This design was run with a modified .lib file in place of the original IHP SG13G2 PDK's. Gate delays, capacitances and power were changed (see the excerpt below), so these are not the results of the original IHP SG13G2. The PDK's .lef, .gds and wire RC files are unchanged.

[src/rtl/btn_conditioner.sv]
// Push-button conditioner: 2-flop sync, ms prescaler, per-button debounce, press/release pulses, optional auto-repeat (BTN_CONDITIONER_AUTOREPEAT_EN).
// Latency: level follows sync after DEBOUNCE_MS ticks, pulses one cycle after the level edge; no backpressure, outputs are free-running.
module btn_conditioner #(
    parameter int NUM_BTN         = 5,
    parameter int CLK_HZ          = 100000000,
    parameter int DEBOUNCE_MS     = 10,
    parameter int REPEAT_DELAY_MS = 500,
    parameter int REPEAT_RATE_MS  = 125
) (
    input  logic               clk,
    input  logic               rst,
    input  logic [NUM_BTN-1:0] btn_raw,
    output logic [NUM_BTN-1:0] btn_level,
    output logic [NUM_BTN-1:0] btn_press,
    output logic [NUM_BTN-1:0] btn_release,
    output logic [NUM_BTN-1:0] btn_repeat,
    output logic               ms_tick
);

    localparam int TICK_DIV = (CLK_HZ / 1000 < 1) ? 1 : CLK_HZ / 1000;
    localparam int PW       = (TICK_DIV > 1) ? $clog2(TICK_DIV) : 1;
    localparam logic [PW-1:0] TICK_LAST = PW'(TICK_DIV - 1);
    localparam logic [7:0]    DB_TGT    = 8'(DEBOUNCE_MS);

    logic [NUM_BTN-1:0] sync1_q, sync1_d;
    logic [NUM_BTN-1:0] sync2_q, sync2_d;
    logic [PW-1:0]      pre_cnt_q, pre_cnt_d;
    logic [7:0]         db_cnt_q [NUM_BTN];
    logic [7:0]         db_cnt_d [NUM_BTN];
    logic [NUM_BTN-1:0] level_q, level_d;
    logic [NUM_BTN-1:0] level_prev_q, level_prev_d;
    logic [NUM_BTN-1:0] press_q, press_d;
    logic [NUM_BTN-1:0] release_q, release_d;
    logic               tick;

    assign tick = (pre_cnt_q == TICK_LAST);

    always_comb begin
        sync1_d      = btn_raw;
        sync2_d      = sync1_q;
        pre_cnt_d    = tick ? '0 : pre_cnt_q + PW'(1);
        level_d      = level_q;
        level_prev_d = level_q;
        for (int i = 0; i < NUM_BTN; i++) begin
            db_cnt_d[i] = db_cnt_q[i];
            // Any cycle agreeing with the accepted level restarts the count.
            if (sync2_q[i] == level_q[i]) begin
                db_cnt_d[i] = '0;
            end else if (tick) begin
                if (db_cnt_q[i] + 8'd1 == DB_TGT) begin
                    level_d[i]  = ~level_q[i];
                    db_cnt_d[i] = '0;
                end else begin
                    db_cnt_d[i] = db_cnt_q[i] + 8'd1;
                end
            end
        end
        press_d   = level_q & ~level_prev_q;
        release_d = ~level_q & level_prev_q;
    end

    always_ff @(posedge clk) begin
        if (rst) begin
            sync1_q      <= '0;
            sync2_q      <= '0;
            pre_cnt_q    <= '0;
            level_q      <= '0;
            level_prev_q <= '0;
            press_q      <= '0;
            release_q    <= '0;
            for (int i = 0; i < NUM_BTN; i++) begin
                db_cnt_q[i] <= '0;
            end
        end else begin
            sync1_q      <= sync1_d;
            sync2_q      <= sync2_d;
            pre_cnt_q    <= pre_cnt_d;
            level_q      <= level_d;
            level_prev_q <= level_prev_d;
            press_q      <= press_d;
            release_q    <= release_d;
            for (int i = 0; i < NUM_BTN; i++) begin
                db_cnt_q[i] <= db_cnt_d[i];
            end
        end
    end

    assign btn_level   = level_q;
    assign btn_press   = press_q;
    assign btn_release = release_q;
    assign ms_tick     = tick;

`ifdef BTN_CONDITIONER_AUTOREPEAT_EN
    typedef enum logic [1:0] {RP_IDLE, RP_DELAY, RP_RATE} rp_state_t;

    localparam logic [15:0] RP_DELAY_TGT = 16'(REPEAT_DELAY_MS);
    localparam logic [15:0] RP_RATE_TGT  = 16'(REPEAT_RATE_MS);

    rp_state_t          rp_st_q  [NUM_BTN];
    rp_state_t          rp_st_d  [NUM_BTN];
    logic [15:0]        rp_cnt_q [NUM_BTN];
    logic [15:0]        rp_cnt_d [NUM_BTN];
    logic [NUM_BTN-1:0] repeat_q, repeat_d;

    always_comb begin
        repeat_d = '0;
        for (int i = 0; i < NUM_BTN; i++) begin
            rp_st_d[i]  = rp_st_q[i];
            rp_cnt_d[i] = rp_cnt_q[i];
            // A released level wins over a repeat that would fire this cycle.
            if (!level_q[i]) begin
                rp_st_d[i]  = RP_IDLE;
                rp_cnt_d[i] = '0;
            end else begin
                case (rp_st_q[i])
                    RP_IDLE: begin
                        if (press_q[i]) begin
                            rp_st_d[i]  = RP_DELAY;
                            rp_cnt_d[i] = '0;
                        end
                    end
                    RP_DELAY: begin
                        if (tick) begin
                            if (rp_cnt_q[i] + 16'd1 == RP_DELAY_TGT) begin
                                repeat_d[i] = 1'b1;
                                rp_cnt_d[i] = '0;
                                rp_st_d[i]  = RP_RATE;
                            end else begin
                                rp_cnt_d[i] = rp_cnt_q[i] + 16'd1;
                            end
                        end
                    end
                    RP_RATE: begin
                        if (tick) begin
                            if (rp_cnt_q[i] + 16'd1 == RP_RATE_TGT) begin
                                repeat_d[i] = 1'b1;
                                rp_cnt_d[i] = '0;
                            end else begin
                                rp_cnt_d[i] = rp_cnt_q[i] + 16'd1;
                            end
                        end
                    end
                    default: begin
                        rp_st_d[i]  = RP_IDLE;
                        rp_cnt_d[i] = '0;
                    end
                endcase
            end
        end
    end

    always_ff @(posedge clk) begin
        if (rst) begin
            repeat_q <= '0;
            for (int i = 0; i < NUM_BTN; i++) begin
                rp_st_q[i]  <= RP_IDLE;
                rp_cnt_q[i] <= '0;
            end
        end else begin
            repeat_q <= repeat_d;
            for (int i = 0; i < NUM_BTN; i++) begin
                rp_st_q[i]  <= rp_st_d[i];
                rp_cnt_q[i] <= rp_cnt_d[i];
            end
        end
    end

    assign btn_repeat = repeat_q;
`else
    assign btn_repeat = '0;
`endif

endmodule

[config.mk]
export PLATFORM = ihp-sg13g2
export DESIGN_NAME = btn_conditioner
export DESIGN_NICKNAME = d
export VERILOG_FILES = /design/src/rtl/btn_conditioner.sv
export SDC_FILE = /design/constraint.sdc
export NUM_CORES = 1
export LEC_CHECK = 0
export CAP_MARGIN = 20
export CORE_MARGIN = 20
export CORE_UTILIZATION = 33
export DETAILED_ROUTE_END_ITERATION = 16
export DONT_BUFFER_PORTS = 1
export LIB_FILES = /design/modified/sg13g2_stdcell_typ_1p20V_25C.lib
export PLACE_DENSITY = 0.5
export SKIP_CTS_REPAIR_TIMING = 1
export SLEW_MARGIN = 25
export SYNTH_ARGS = -nofsm -noshare
export SYNTH_HDL_FRONTEND = slang
export SYNTH_SLANG_ARGS = --single-unit
[constraint.sdc]
create_clock -name clk -period 1.6 [get_ports clk]
set_input_delay 0.24 -clock clk [delete_from_list [all_inputs] [get_ports clk]]
set_output_delay 0.24 -clock clk [all_outputs]
set_load 0.01 [all_outputs]
[ihp-sg13g2_excerpts/config.mk]
# From ihp-sg13g2/config.mk (excerpt)
# The design's config.mk overrides what is set with ?=.
export DONT_USE_CELLS += \
sg13g2_lgcp_1 \
sg13g2_sighold \
sg13g2_slgcp_1 \
sg13g2_dfrbp_2
export IO_PLACER_V ?= Metal2
export IO_PLACER_H ?= Metal3
export CORE_MARGIN ?= 17.5
export PLACE_DENSITY ?= 0.65
export MIN_ROUTING_LAYER    ?= Metal2
export MAX_ROUTING_LAYER    ?= Metal5
[ihp-sg13g2_excerpts/tech.lef]
# From ihp-sg13g2/lef/sg13g2_tech.lef (excerpt)
LAYER Metal1
  TYPE ROUTING ;
  DIRECTION HORIZONTAL ;
  PITCH 0.42 ;
  WIDTH 0.16 ;
END Metal1
LAYER Metal2
  TYPE ROUTING ;
  DIRECTION VERTICAL ;
  PITCH 0.48 ;
  WIDTH 0.20 ;
END Metal2
LAYER Metal3
  TYPE ROUTING ;
  DIRECTION HORIZONTAL ;
  PITCH 0.42 ;
  WIDTH 0.20 ;
END Metal3
LAYER Metal4
  TYPE ROUTING ;
  DIRECTION VERTICAL ;
  PITCH 0.48 ;
  WIDTH 0.20 ;
END Metal4
LAYER Metal5
  TYPE ROUTING ;
  DIRECTION HORIZONTAL ;
  PITCH 0.42 ;
  WIDTH 0.20 ;
END Metal5
# From ihp-sg13g2/lef/sg13g2_stdcell.lef (excerpt)
SITE CoreSite
  CLASS CORE ;
  SIZE 0.48 BY 3.78 ;
END CoreSite
[ihp-sg13g2_excerpts/setRC.tcl]
# From ihp-sg13g2/setRC.tcl (excerpt)
# Resistance in kohm and capacitance in pF, per um of wire. Final timing uses extracted values instead.
set_layer_rc -layer Metal2 -resistance 2.53519E-03 -capacitance 1.69121E-04
set_layer_rc -layer Metal3 -resistance 1.54329E-03 -capacitance 1.82832E-04
set_layer_rc -layer Metal4 -resistance 6.31424E-04 -capacitance 1.66454E-04
set_layer_rc -layer Metal5 -resistance 6.84051E-04 -capacitance 8.57431E-05
set_wire_rc -signal -resistance 2.07259E-03 -capacitance 1.73072E-04
set_wire_rc -clock -resistance 2.48603E-03 -capacitance 1.44812E-04
[ihp-sg13g2_excerpts/modified/cells.lib]
/* Modified .lib (not the original IHP SG13G2 values) */
/* An excerpt, not the whole library; the values are the modified ones that the flow read. Cells:
   for some kinds of gate, the type with the most total area after synthesis of the first run. Some
   cells of the worst setup path after layout of the first run are included. Some of that path's
   arcs have their delay table, with only the index points near the path's slews and loads. The
   other tables are samples, cut to their first index points. Other cells, attributes and tables are
   omitted. */
/* /design/modified/sg13g2_stdcell_typ_1p20V_25C.lib (modified) */
library (sg13g2_stdcell_typ_1p20V_25C) {
  delay_model : table_lookup;
  capacitive_load_unit (1,pf);
  leakage_power_unit : "1pW";
  time_unit : "1ns";
  voltage_unit : "1V";
  input_threshold_pct_fall : 50;
  input_threshold_pct_rise : 50;
  nom_voltage : 1.2;
  output_threshold_pct_fall : 50;
  output_threshold_pct_rise : 50;
  slew_lower_threshold_pct_fall : 20;
  slew_lower_threshold_pct_rise : 20;
  slew_upper_threshold_pct_fall : 80;
  slew_upper_threshold_pct_rise : 80;
  power_lut_template (POWER_7x7ds1) {
    variable_1 : input_transition_time;
    variable_2 : total_output_net_capacitance;
  }
  lu_table_template (TIMING_DELAY_7x7ds1) {
    variable_1 : input_net_transition;
    variable_2 : total_output_net_capacitance;
  }
  power_lut_template (passive_POWER_7x1ds1) {
    variable_1 : input_transition_time;
  }
  cell (sg13g2_a21oi_1) {
    area : 9.072;
    cell_leakage_power : 98.4502;
    pin (Y) {
      direction : "output";
      function : "!((A1*A2)+B1)";
      timing () {
        related_pin : "A1";
        timing_sense : negative_unate;
        timing_type : combinational;
        cell_rise (TIMING_DELAY_7x7ds1) {
          index_1 ("0.0186, 0.0966");
          index_2 ("0.001, 0.0234, 0.039");
          values ( \
            "0.0750563, 0.285925, 0.429978", \
            "0.116236, 0.337859, 0.48259" \
          );
        }
      }
      internal_power () {
        related_pin : "B1";
        rise_power (POWER_7x7ds1) {
          index_1 ("0.0186, 0.0966");
          index_2 ("0.001, 0.0234");
          values ( \
            "0.00143311, 0.00171904", \
            "0.00139512, 0.00156001" \
          );
        }
      }
    }
    pin (A1) {
      direction : "input";
      capacitance : 0.00283308;
      rise_capacitance : 0.00280676;
      fall_capacitance : 0.0028594;
    }
    pin (A2) {
      direction : "input";
      capacitance : 0.00286652;
      rise_capacitance : 0.00291007;
      fall_capacitance : 0.00282297;
    }
    pin (B1) {
      direction : "input";
      capacitance : 0.00270559;
      rise_capacitance : 0.00277187;
      fall_capacitance : 0.00263932;
    }
  }
  cell (sg13g2_and2_1) {
    area : 9.072;
    cell_leakage_power : 67.4289;
    pin (X) {
      direction : "output";
      function : "(A*B)";
      timing () {
        related_pin : "B";
        timing_sense : positive_unate;
        timing_type : combinational;
        cell_rise (TIMING_DELAY_7x7ds1) {
          index_1 ("0.0186, 0.0966, 0.174");
          index_2 ("0.001, 0.0234");
          values ( \
            "0.0985015, 0.194193", \
            "0.141477, 0.238265", \
            "0.170775, 0.269229" \
          );
        }
      }
    }
    pin (A) {
      direction : "input";
      capacitance : 0.00203405;
      rise_capacitance : 0.0020355;
      fall_capacitance : 0.00203259;
    }
    pin (B) {
      direction : "input";
      capacitance : 0.0020289;
      rise_capacitance : 0.0020716;
      fall_capacitance : 0.00198619;
    }
  }
  cell (sg13g2_and3_2) {
    area : 12.7008;
    pin (X) {
      direction : "output";
      function : "(A*B*C)";
      timing () {
        related_pin : "B";
        timing_sense : positive_unate;
        timing_type : combinational;
        cell_rise (TIMING_DELAY_7x7ds1) {
          index_1 ("0.0186, 0.0966");
          index_2 ("0.001, 0.0468");
          values ( \
            "0.168321, 0.291961", \
            "0.213482, 0.337674" \
          );
        }
      }
    }
    pin (A) {
      direction : "input";
      capacitance : 0.00204357;
      rise_capacitance : 0.00204058;
      fall_capacitance : 0.00204655;
    }
    pin (B) {
      direction : "input";
      capacitance : 0.00201917;
      rise_capacitance : 0.00205666;
      fall_capacitance : 0.00198167;
    }
    pin (C) {
      direction : "input";
      capacitance : 0.00202227;
      rise_capacitance : 0.00206877;
      fall_capacitance : 0.00197578;
    }
  }
  cell (sg13g2_and4_1) {
    area : 14.5152;
    pin (X) {
      direction : "output";
      function : "(A*B*C*D)";
      timing () {
        related_pin : "C";
        timing_sense : positive_unate;
        timing_type : combinational;
        cell_rise (TIMING_DELAY_7x7ds1) {
          index_1 ("0.0186, 0.0966");
          index_2 ("0.001, 0.0234");
          values ( \
            "0.188591, 0.30426", \
            "0.227939, 0.34401" \
          );
        }
      }
    }
    pin (A) {
      direction : "input";
      capacitance : 0.00189582;
      rise_capacitance : 0.00188512;
      fall_capacitance : 0.00190651;
    }
    pin (B) {
      direction : "input";
      capacitance : 0.00199663;
      rise_capacitance : 0.00202421;
      fall_capacitance : 0.00196905;
    }
    pin (C) {
      direction : "input";
      capacitance : 0.00199295;
      rise_capacitance : 0.00202798;
      fall_capacitance : 0.00195793;
    }
    pin (D) {
      direction : "input";
      capacitance : 0.00199932;
      rise_capacitance : 0.0020419;
      fall_capacitance : 0.00195674;
    }
  }
  cell (sg13g2_buf_1) {
    area : 7.2576;
    cell_leakage_power : 52.9522;
    pin (X) {
      direction : "output";
      function : "A";
    }
    pin (A) {
      direction : "input";
      capacitance : 0.00230866;
      rise_capacitance : 0.00233858;
      fall_capacitance : 0.00227873;
    }
  }
  cell (sg13g2_buf_4) {
    area : 14.5152;
    pin (X) {
      direction : "output";
      function : "A";
      timing () {
        related_pin : "A";
        timing_sense : positive_unate;
        timing_type : combinational;
        cell_rise (TIMING_DELAY_7x7ds1) {
          index_1 ("0.0966, 0.174");
          index_2 ("0.001, 0.0936, 0.156");
          values ( \
            "0.111436, 0.18746, 0.230816", \
            "0.140648, 0.219121, 0.262308" \
          );
        }
      }
    }
    pin (A) {
      direction : "input";
      capacitance : 0.00377619;
      rise_capacitance : 0.00393638;
      fall_capacitance : 0.00361601;
    }
  }
  cell (sg13g2_dfrbpq_1) {
    area : 48.9888;
    cell_leakage_power : 311.415;
    pin (Q) {
      direction : "output";
      function : "IQ";
      timing () {
        related_pin : "CLK";
        timing_sense : non_unate;
        timing_type : rising_edge;
        cell_rise (TIMING_DELAY_7x7ds1) {
          index_1 ("0.0186, 0.0966, 0.174");
          index_2 ("0.001, 0.0234");
          values ( \
            "0.250099, 0.35449", \
            "0.310213, 0.415523", \
            "0.351283, 0.4564" \
          );
        }
      }
    }
    pin (CLK) {
      direction : "input";
      capacitance : 0.00296356;
      rise_capacitance : 0.0031772;
      fall_capacitance : 0.0027143;
      internal_power () {
        rise_power (passive_POWER_7x1ds1) {
          index_1 ("0.0186, 0.0966, 0.174");
          values ( \
            "0.0117096, 0.0113001, 0.0113281" \
          );
        }
      }
    }
    pin (D) {
      direction : "input";
      capacitance : 0.00151899;
      rise_capacitance : 0.0015082;
      fall_capacitance : 0.0015298;
    }
    pin (RESET_B) {
      direction : "input";
      capacitance : 0.00544273;
      rise_capacitance : 0.00545335;
      fall_capacitance : 0.00543387;
    }
    ff (IQ,IQN) {
      clear : "RESET_B'";
      clocked_on : "CLK";
      next_state : "D";
    }
  }
  cell (sg13g2_inv_1) {
    area : 5.4432;
    cell_leakage_power : 32.7617;
    pin (Y) {
      direction : "output";
      function : "!(A)";
      timing () {
        related_pin : "A";
        timing_sense : negative_unate;
        timing_type : combinational;
        cell_rise (TIMING_DELAY_7x7ds1) {
          index_1 ("0.0186, 0.0966");
          index_2 ("0.001, 0.0234, 0.039");
          values ( \
            "0.0226212, 0.0933866, 0.140951", \
            "0.0438167, 0.140117, 0.189576" \
          );
        }
      }
    }
    pin (A) {
      direction : "input";
      capacitance : 0.0025807;
      rise_capacitance : 0.00262728;
      fall_capacitance : 0.00253414;
    }
  }
  cell (sg13g2_mux2_1) {
    area : 18.144;
    cell_leakage_power : 100.999;
    pin (X) {
      direction : "output";
      function : "(!S*A0)+(S*A1)";
      timing () {
        related_pin : "A0";
        timing_sense : positive_unate;
        timing_type : combinational;
        cell_rise (TIMING_DELAY_7x7ds1) {
          index_1 ("0.0186, 0.0966, 0.174");
          index_2 ("0.001, 0.0234");
          values ( \
            "0.111978, 0.212073", \
            "0.162314, 0.262881", \
            "0.196567, 0.2984" \
          );
        }
      }
    }
    pin (A0) {
      direction : "input";
      capacitance : 0.00247469;
      rise_capacitance : 0.00251248;
      fall_capacitance : 0.00243689;
    }
    pin (A1) {
      direction : "input";
      capacitance : 0.0025673;
      rise_capacitance : 0.00260494;
      fall_capacitance : 0.00252966;
    }
    pin (S) {
      direction : "input";
      capacitance : 0.00449478;
      rise_capacitance : 0.00453597;
      fall_capacitance : 0.00445359;
    }
  }
  cell (sg13g2_nand4_1) {
    area : 10.8864;
    cell_leakage_power : 57.6902;
    pin (Y) {
      direction : "output";
      function : "!(A*B*C*D)";
      timing () {
        related_pin : "A";
        timing_sense : negative_unate;
        timing_type : combinational;
        cell_rise (TIMING_DELAY_7x7ds1) {
          index_1 ("0.0186, 0.0966");
          index_2 ("0.001, 0.0234, 0.039");
          values ( \
            "0.0261642, 0.0871223, 0.128629", \
            "0.0504243, 0.128638, 0.171398" \
          );
        }
      }
    }
    pin (A) {
      direction : "input";
      capacitance : 0.0024978;
      rise_capacitance : 0.00252515;
      fall_capacitance : 0.00247043;
    }
    pin (B) {
      direction : "input";
      capacitance : 0.002619;
      rise_capacitance : 0.00270307;
      fall_capacitance : 0.00253491;
    }
    pin (C) {
      direction : "input";
      capacitance : 0.00263529;
      rise_capacitance : 0.00273043;
      fall_capacitance : 0.00254016;
    }
    pin (D) {
      direction : "input";
      capacitance : 0.00260943;
      rise_capacitance : 0.0027155;
      fall_capacitance : 0.00250336;
    }
  }
  cell (sg13g2_nor2_1) {
    area : 7.2576;
    cell_leakage_power : 39.8033;
    pin (Y) {
      direction : "output";
      function : "!(A+B)";
      timing () {
        related_pin : "A";
        timing_sense : negative_unate;
        timing_type : combinational;
        cell_fall (TIMING_DELAY_7x7ds1) {
          index_1 ("0.0186, 0.0966");
          index_2 ("0.001, 0.0234");
          values ( \
            "0.0427499, 0.130321", \
            "0.0874424, 0.20952" \
          );
        }
      }
    }
    pin (A) {
      direction : "input";
      capacitance : 0.00215888;
      rise_capacitance : 0.00213865;
      fall_capacitance : 0.00217912;
    }
    pin (B) {
      direction : "input";
      capacitance : 0.00207253;
      rise_capacitance : 0.00212487;
      fall_capacitance : 0.00202019;
    }
  }
  cell (sg13g2_o21ai_1) {
    area : 9.072;
    cell_leakage_power : 55.7216;
    pin (Y) {
      direction : "output";
      function : "!((A1+A2)*B1)";
      timing () {
        related_pin : "A1";
        timing_sense : negative_unate;
        timing_type : combinational;
        cell_rise (TIMING_DELAY_7x7ds1) {
          index_1 ("0.0186, 0.0966");
          index_2 ("0.001, 0.0234");
          values ( \
            "0.107615, 0.360039", \
            "0.153511, 0.412212" \
          );
        }
      }
    }
    pin (A1) {
      direction : "input";
      capacitance : 0.00269724;
      rise_capacitance : 0.00277134;
      fall_capacitance : 0.00262314;
    }
    pin (A2) {
      direction : "input";
      capacitance : 0.00267248;
      rise_capacitance : 0.00282203;
      fall_capacitance : 0.00252293;
    }
    pin (B1) {
      direction : "input";
      capacitance : 0.0025677;
      rise_capacitance : 0.0026397;
      fall_capacitance : 0.00249571;
    }
  }
  cell (sg13g2_or2_1) {
    area : 9.072;
    pin (X) {
      direction : "output";
      function : "(A+B)";
      timing () {
        related_pin : "A";
        timing_sense : positive_unate;
        timing_type : combinational;
        cell_rise (TIMING_DELAY_7x7ds1) {
          index_1 ("0.0186, 0.0966");
          index_2 ("0.001, 0.0234");
          values ( \
            "0.0766587, 0.166384", \
            "0.127201, 0.217638" \
          );
        }
      }
    }
    pin (A) {
      direction : "input";
      capacitance : 0.0021725;
      rise_capacitance : 0.00216418;
      fall_capacitance : 0.00218081;
    }
    pin (B) {
      direction : "input";
      capacitance : 0.00202147;
      rise_capacitance : 0.00206708;
      fall_capacitance : 0.00197584;
    }
  }
  cell (sg13g2_or3_1) {
    area : 12.7008;
    cell_leakage_power : 91.4423;
    pin (X) {
      direction : "output";
      function : "(A+B+C)";
      internal_power () {
        related_pin : "C";
        rise_power (POWER_7x7ds1) {
          index_1 ("0.0186, 0.0966, 0.174");
          index_2 ("0.001, 0.0234");
          values ( \
            "0.00659225, 0.00711977", \
            "0.00626879, 0.0066619", \
            "0.00618846, 0.0064483" \
          );
        }
      }
    }
    pin (A) {
      direction : "input";
      capacitance : 0.00228292;
      rise_capacitance : 0.00229223;
      fall_capacitance : 0.00227362;
    }
    pin (B) {
      direction : "input";
      capacitance : 0.00222431;
      rise_capacitance : 0.00225665;
      fall_capacitance : 0.00219197;
    }
    pin (C) {
      direction : "input";
      capacitance : 0.00211471;
      rise_capacitance : 0.00219946;
      fall_capacitance : 0.00202997;
    }
  }
  cell (sg13g2_tiehi) {
    area : 7.2576;
    cell_leakage_power : 34.259;
    pin (L_HI) {
      direction : "output";
      function : "1";
    }
  }
  cell (sg13g2_xnor2_1) {
    area : 14.5152;
    cell_leakage_power : 87.6452;
    pin (Y) {
      direction : "output";
      function : "!(A^B)";
      timing () {
        related_pin : "A";
        timing_sense : non_unate;
        timing_type : combinational;
        cell_rise (TIMING_DELAY_7x7ds1) {
          index_1 ("0.0186, 0.0966");
          index_2 ("0.001, 0.0234");
          values ( \
            "0.0777864, 0.266573", \
            "0.117171, 0.312574" \
          );
        }
      }
    }
    pin (A) {
      direction : "input";
      capacitance : 0.00556557;
      rise_capacitance : 0.00559843;
      fall_capacitance : 0.00553271;
    }
    pin (B) {
      direction : "input";
      capacitance : 0.00503743;
      rise_capacitance : 0.00505851;
      fall_capacitance : 0.00501634;
    }
  }
}
(results with the modified .lib)
==> Use of the excerpt's cells after synthesis of the first run <==
{ "synth_cells_by_type": {"columns": ["cell_type", "count", "area_um2"], "rows": [
  ["dfrbpq_1", 87, 4262.0],
  ["a21oi_1", 35, 317.5],
  ["or3_1", 22, 279.4],
  ["nor2_1", 38, 275.8],
  ["xnor2_1", 18, 261.3],
  ["nand4_1", 23, 250.4],
  ["o21ai_1", 27, 244.9],
  ["inv_1", 27, 147.0],
  ["and2_1", 9, 81.6],
  ["buf_1", 11, 79.8],
  ["and4_1", 5, 72.6],
  ["buf_4", 3, 43.5],
  ["mux2_1", 2, 36.3],
  ["or2_1", 4, 36.3],
  ["tiehi", 1, 7.3],
  ["other types (14)", 112, 1119.5],
  ["all cells", 424, 7515.2]
]} }

==> Slew, load and delay along the final worst setup path of the first run <==
Extracted parasitics: loads include the wires, and delays are computed at the effective capacitance, not at the whole load.
{ "layout_launch": {"path_kind": "register to register", "launch_clock_arrival_ns": 0.2955} }
{ "layout_arcs": {"columns": ["cell_type", "arc", "edges", "input_wire_delay_ns", "in_slew_ns", "output_load_pF", "cell_delay_ns"], "rows": [
  ["dfrbpq_1", "CLK->Q", "rise->rise", 0.0000, 0.0293, 0.0097, 0.2988],
  ["and2_1", "B->X", "rise->rise", 0.0002, 0.0781, 0.0086, 0.1639],
  ["and4_1", "C->X", "rise->rise", 0.0001, 0.0659, 0.0158, 0.2892],
  ["buf_4", "A->X", "rise->rise", 0.0002, 0.1220, 0.0346, 0.1486],
  ["and3_2", "B->X", "rise->rise", 0.0002, 0.0522, 0.0158, 0.2278],
  ["or2_1", "A->X", "rise->rise", 0.0001, 0.0792, 0.0187, 0.1872],
  ["buf_2", "A->X", "rise->rise", 0.0004, 0.1146, 0.0204, 0.1280],
  ["nor2_1", "A->Y", "rise->fall", 0.0003, 0.0534, 0.0040, 0.0763]
]} }
{ "layout_capture": {"arrival_ns": 1.8167, "t_required_ns": 1.7029, "setup_slack_ns": -0.1138} }

(results with the modified .lib)
==> key figures, run 1 <==
Logic synthesis
  – Distinct cell type count after synthesis: 29
  – Syn Inst Count: 424
  – Yosys warns: 2
  – Top cell type's share of synthesized area: 0.567
  – Syn Area/Cell: 17.7 um^2
  – Synth Cell Area: 7520 um^2
  – Synth area leader: dfrbpq_1
  – Register area share after synthesis: 0.567
  – Most used DFF post-synth: dfrbpq_1
  – #FFs+latches synth: 87
  – Area contributors post-synth: dfrbpq_1 57%, a21oi_1 4.2%, or3_1 3.7%

Global routing
  – Metal3 GRT Util: 0.0725
  – First-pass GRT wire length: 19500 um
  – GRT overflow: 0
  – Busiest layer in global routing: Metal2
  – Metal4 Use GR: 0
  – Vias in the first global route: 3206
  – Largest net degree at the start of global routing: 37
  – Total track usage: 0.0471
  – Grt Metal2 use: 0.122
  – Initial antenna violation count: 0

STA
  – Slew @ Worst Pin: 0.273 ns
  – Final Skew: 0.00542 ns
  – Maximum clock rate: 583 MHz
  – Slew headroom: 0.891
  – Final Hold Viols: 0
  – RSZ-0062 raised after global routing: true
  – Setup Viol. Count Final: 47
  – Hold slack final: 0.0276 ns
  – Post-route setup slack: -0.114 ns
  – Fin crit period: 1.71 ns
  – Pins Over Slew Limit: 0
  – Period utilization: 1.07
  – Max-fanout violation count: 1

Place
  – PortBufs: 0
  – DP Area: 8640 um^2
  – Placed instance count: 572
  – DP HPWL: 8860 um
  – GP Congestion: 0.478

Routing
  – DRT Pass-1 Iters: 4
  – ANT nets after route: 0
  – Via count: 3119
  – First DRT Iteration DRCs: 111
  – WL/cell: 19.5 um
  – # DRC: 0
  – Final wirelength: 12000 um
  – Vias per cell: 5.10

Clocking
  – Clock Pin Slew Worst Setup and Hold Paths: 0.03 ns
  – # clock sinks: 87
  – Clock buffer depth: 2
  – TritonCTS Buffers: 17
  – CTS tree: built
  – Clock Latency Late Sink: 0.30 ns
  – H-tree depth: 4
  – Root Driver: buf_8

Setup path
  – Data required time of the critical path: 1.70 ns
  – WP data arrival: 1.82 ns
  – CP max stage delay: 0.30 ns
  – Worst-path cell chain: and2_1 > and4_1 > buf_4 > and3_2 > or2_1 > buf_2 > nor2_1
  – Max FO, Critical Path: 8
  – Critical path capture point type: flop
  – Crit path launch type: flop
  – Crit path max-delay cell type: dfrbpq_1
  – Reg-to-reg slack, setup: -0.11 ns
  – Crit Path Class: flop to flop

Finish
  – Layout area overhead: 30.1%
  – Post-route cell area: 9780 um^2
  – Layout Nets: 606
  – Finished Layout Cells: 612
  – ANT cells: 0
  – Share of cells above drive strength 1: 0.139

Floorplanning
  – Die area: 36400 um^2
  – Tap Count: 0
  – Ports: 28
  – Die span in x: 191 um
  – Site row count: 39
  – Initial Utilization: 0.338
  – DIE HEIGHT: 191 um
  – Placeable Area: 22200 um^2

Power
  – Peak VDD IR: 26000 uV
  – Tot Pwr: 5800 uW
  – PD cells: 593 nW/um^2
  – Lkg Pwr: 0.481 uW

Outcome
  – Status: finished with violations
  – Failing checks: max-fanout violations, negative setup slack

Flow run
  – Max_cap viols: 0

Min path
  – HP Class: input pin to flop
-- registers in the layout, summed over array words and instances (netlist names) --
signal / flops
level_prev_q: 5
sync2_q: 5
btn_press: 5
db_cnt_q: 40
sync1_q: 5
btn_release: 5
btn_level: 5
pre_cnt_q: 17
-- critical path, delay by kind of cell (launching register included) --
family	cells	cell delay (ns)
buf+inv	2	0.28
simple gates	5	0.95
flops	1	0.30
-- routing by layer --
metal	wire length, um	up-vias
Metal1	-	1792
Metal5	0	-
Metal3	4910	16
Metal4	73	0
Metal2	6970	1311
-- cell families after synthesis --
logic type,count (synthesis),synth area share
compound gates,62,0.0748
simple gates,191,0.245
other cells,2,0.00193
mux,2,0.00483
xor+xnor,32,0.0618
buf+inv,48,0.0447
flops,87,0.567
-- power breakdown --
group          switching (uW)  internal (uW)
Clock                     727           1860
Combinational            42.3           20.6
Sequential               4.43           3140
-- cells in the mapped netlist, drive strengths merged, types with 4 or more instances --
library cell and instances:
nand3 12, xor2 14, nor3 14, or4 5, nor2b 20, nand2 23
buf 20, nor2 38, a21oi 35, or3 22, and2 9, nand2b 7
nand4 23, xnor2 18, o21ai 27, or2 4, inv 28, and3 4
dfrbpq 87, nor4 5, and4 5
-- cell usage in the layout (no fill, tap or decap), types with 3 or more instances in the layout --
| cell type | instances |
|---|---|
| a21oi_1 | 27 |
| and3_1 | 3 |
| nand2b_1 | 7 |
| dfrbpq_1 | 83 |
| nand2_1 | 23 |
| nand4_1 | 23 |
| inv_1 | 26 |
| xnor2_1 | 18 |
| o21ai_1 | 27 |
| and4_1 | 5 |
| xor2_1 | 14 |
| nor4_2 | 4 |
| buf_4 | 8 |
| a21oi_2 | 8 |
| nand3_1 | 12 |
| tielo | 5 |
| or4_1 | 5 |
| buf_8 | 6 |
| nor2_2 | 3 |
| buf_1 | 61 |
| nor3_1 | 12 |
| dfrbpq_2 | 4 |
| or3_1 | 22 |
| buf_16 | 16 |
| or2_1 | 4 |
| and2_1 | 7 |
| buf_2 | 27 |
| tiehi | 87 |
| nor2_1 | 35 |
| nor2b_1 | 18 |
-- final cells by class --
class | instances | area, um^2
Sequential cell | 87 | 4270
Clock buffer | 32 | 875
Timing Repair Buffer | 86 | 797
Inverter | 28 | 163
Multi-Input combinational cell | 287 | 3010
Fill cell | 1355 | 12400
Tie cell | 92 | 668
-- path summary, 6_finish.rpt --
check / startpoint / end / depth (start not counted)
worst max register to register: pre_cnt_q[16]$_SDFF_PP0_ / pre_cnt_q[13]$_SDFF_PP0_ / 7
worst max-delay path: pre_cnt_q[16]$_SDFF_PP0_ / pre_cnt_q[13]$_SDFF_PP0_ / 7
worst min-delay path: rst / btn_level[4]$_SDFFE_PP0P_ / 1
worst min register to register: level_prev_q[3]$_SDFF_PP0_ / btn_release[3]$_SDFF_PP0_ / 2
-- stage by stage --
step	util	setup WS [ns]	setup TNS [ns]
2_1_floorplan	-	-0.00397	-0.00397
3_3_place_gp	0.389	-0.0603	-1.22
3_5_place_dp	0.389	-0.0955	-2.78
4_1_cts	0.428	-0.240	-3.96
5_1_grt	0.440	-0.221	-9.42
6_report	0.440	-0.114	-3.30
(Power assumes the default switching activity.)
==> inputs of run 2 (changes only) <==
==> constraint.sdc (replaced) <==
create_clock -name clk -period 1.6 [get_ports clk]
set_input_delay 0.08 -clock clk [delete_from_list [all_inputs] [get_ports clk]]
set_output_delay 0.08 -clock clk [all_outputs]
set_load 0.01 [all_outputs]
(results with the modified .lib)
==> key figures, run 2 (synthesis gave the netlist of run 1 again) <==
Power
  – PD cells: 565 nW/um^2 (-4.8%)
  – Peak VDD IR: 14300 uV (-45%)
  – Lkg Pwr: 0.468 uW (-2.8%)

STA
  – Maximum clock rate: 580 MHz (-0.56%)
  – Post-route setup slack: -0.123 ns (-0.00959 ns)
  – Max-fanout violation count: 2 (+1)
  – Slew @ Worst Pin: 0.301 ns (+0.0275 ns)
  – Fin crit period: 1.72 ns (+0.00959 ns)
  – Pins Over Slew Limit: 0 (unchanged)
  – RSZ-0062 raised after global routing: true
  – Slew headroom: 0.880 (-0.0110)
  – Final Skew: 0.00507 ns (-0.000343 ns)
  – Final Hold Viols: 2 (+2)
  – Setup Viol. Count Final: 53 (+13%)
  – Period utilization: 1.08 (+0.00599)
  – TNS Setup: -3.15 ns (+0.146 ns)
  – Hold slack final: -0.0136 ns (-0.0412 ns)

Place
  – Pre-CTS WS: -0.0955 ns (unchanged)
  – DP HPWL: 8860 um (unchanged)
  – PortBufs: 0 (unchanged)
  – GP Congestion: 0.478 (unchanged)

Global routing
  – Metal3 GRT Util: 0.0725 (unchanged)
  – Busiest layer in global routing: Metal2
  – Initial antenna violation count: 0 (unchanged)
  – Vias in the first global route: 3206 (unchanged)
  – GRT overflow: 0 (unchanged)
  – Grt Metal2 use: 0.122 (unchanged)
  – Largest net degree at the start of global routing: 37 (unchanged)
  – First-pass GRT wire length: 19500 um (unchanged)
  – Total track usage: 0.0471 (unchanged)
  – Metal4 Use GR: 0 (unchanged)

Floorplanning
  – DIE HEIGHT: 191 um (unchanged)
  – Placeable Area: 22200 um^2 (unchanged)
  – Die span in x: 191 um (unchanged)
  – Tap Count: 0 (unchanged)
  – Ports: 28 (unchanged)
  – Initial Utilization: 0.338 (unchanged)
  – Site row count: 39 (unchanged)
  – Die area: 36400 um^2 (unchanged)

Setup path
  – Max FO, Critical Path: 8 (unchanged)
  – Crit path launch type: flop
  – CP max stage delay: 0.31 ns (about the same)
  – Crit Path Class: flop to flop
  – Crit path max-delay cell type: and4_2
  – Worst-path cell chain: and2_1 > and4_2 > buf_8 > nand3_1 > buf_4 > buf_1 > o21ai_1 > a21oi_1
  – Data required time of the critical path: 1.66 ns (-0.04 ns)
  – Critical path capture point type: flop
  – WP data arrival: 1.78 ns (-0.04 ns)

Finish
  – Layout area overhead: 37.5%
  – Share of cells above drive strength 1: 0.165 (+0.0257)
  – ANT cells: 0 (unchanged)
  – End-of-flow core utilization: 0.465 (+0.0250)
  – Layout fillers: 1317 (-2.8%)
  – Max reg flops: 40 (unchanged)
  – Largest Register: db_cnt_q
  – Highest-count cells in the layout ignoring fill and taps: 87 x tiehi, 83 x dfrbpq_1, 65 x buf_1, 27 x o21ai_1, 26 x inv_1
  – Biggest regs: db_cnt_q (40), pre_cnt_q (17)
  – Commonest non-fill, non-tap cell in the layout: tiehi
  – Layout Nets: 632 (+4.3%)

Clocking
  – Root Driver: buf_8
  – Clock buffer depth: 2 (unchanged)
  – Clock Pin Slew Worst Setup and Hold Paths: 0.03 ns (about the same)
  – Clock Latency Late Sink: 0.30 ns (about the same)
  – CTS tree: built
  – H-tree depth: 4 (unchanged)
  – TritonCTS Buffers: 17 (unchanged)
  – # clock sinks: 87 (unchanged)

Routing
  – First DRT Iteration DRCs: 121 (+9.0%)
  – DRT Pass-1 Iters: 4 (unchanged)
  – WL/cell: 19.8 um (+1.3%)
  – # DRC: 0 (unchanged)
  – Vias per cell: 5.06 (-0.66%)
  – Detail Route Metal3 WL: 5100 um (+4.0%)
  – Via count: 3230 (+3.6%)
  – WL Metal4: 66 um (-9.6%)
  – ANT nets after route: 0 (unchanged)
  – DRT Metal2 WL: 7460 um (+7.0%)
  – Final wirelength: 12600 um (+5.6%)

Min path
  – HP Class: input pin to flop

Outcome
  – Failing checks: negative hold slack, max-fanout violations, negative setup slack
  – Status: finished with violations

Flow run
  – Max_cap viols: 0 (unchanged)
==> run 2: metrics by stage <==
stage | cell area, um^2 | power (uW) | std cells
3_5_place_dp | 8640 | 3230 | 572
2_1_floorplan | 8210 | 3230 | 514
3_3_place_gp | 8640 | 3230 | 572
6_report | 10300 | 5840 | 638
4_1_cts | 9520 | 5840 | 604
5_1_grt | 10300 | 5980 | 638
==> run 2: power breakdown <==
part,internal [uW],total (uW),switching [uW]
logic,43.4,93.7,50.3
clock network,1860,2590,734
registers,3140,3150,4.55
==> run 2: worst paths after layout <==
| check | startpoint | to | slack, ns | depth (start not counted) |
|---|---|---|---|---|
| setup / recovery | pre_cnt_q[16]$_SDFF_PP0_ | btn_level[0]$_SDFFE_PP0P_ | -0.12 | 8 |
| hold / removal | rst | btn_press[2]$_SDFF_PP0_ | -0.01 | 2 |
| setup reg to reg | pre_cnt_q[16]$_SDFF_PP0_ | btn_level[0]$_SDFFE_PP0P_ | -0.12 | 8 |
| hold reg to reg | level_prev_q[4]$_SDFF_PP0_ | btn_release[4]$_SDFF_PP0_ | 0.44 | 2 |
==> run 2: metal layers <==
layer   share of wire  vias to the layer above
Metal1              -                     1846
Metal3           0.40                       26
Metal5       0.000079                        -
Metal4         0.0052                        2
Metal2           0.59                     1356
==> run 2: area by class of cell <==
type                       count  area (um^2)  share of cell area
sequential                    87         4270               0.413
timing repair buffer         112         1270               0.123
clock buffer                  32          875              0.0846
tie                           92          668              0.0646
multi-input combinational    287         3080               0.298
inverter                      28          171              0.0165
==> run 2: critical path, delay by kind of cell (launching register included) <==
family                 cells  cell delay (ns)
AO/OA/AOI/OAI              2             0.30
flip-flops                 1             0.30
buffers and inverters      3             0.31
AND/OR/NAND/NOR            3             0.56
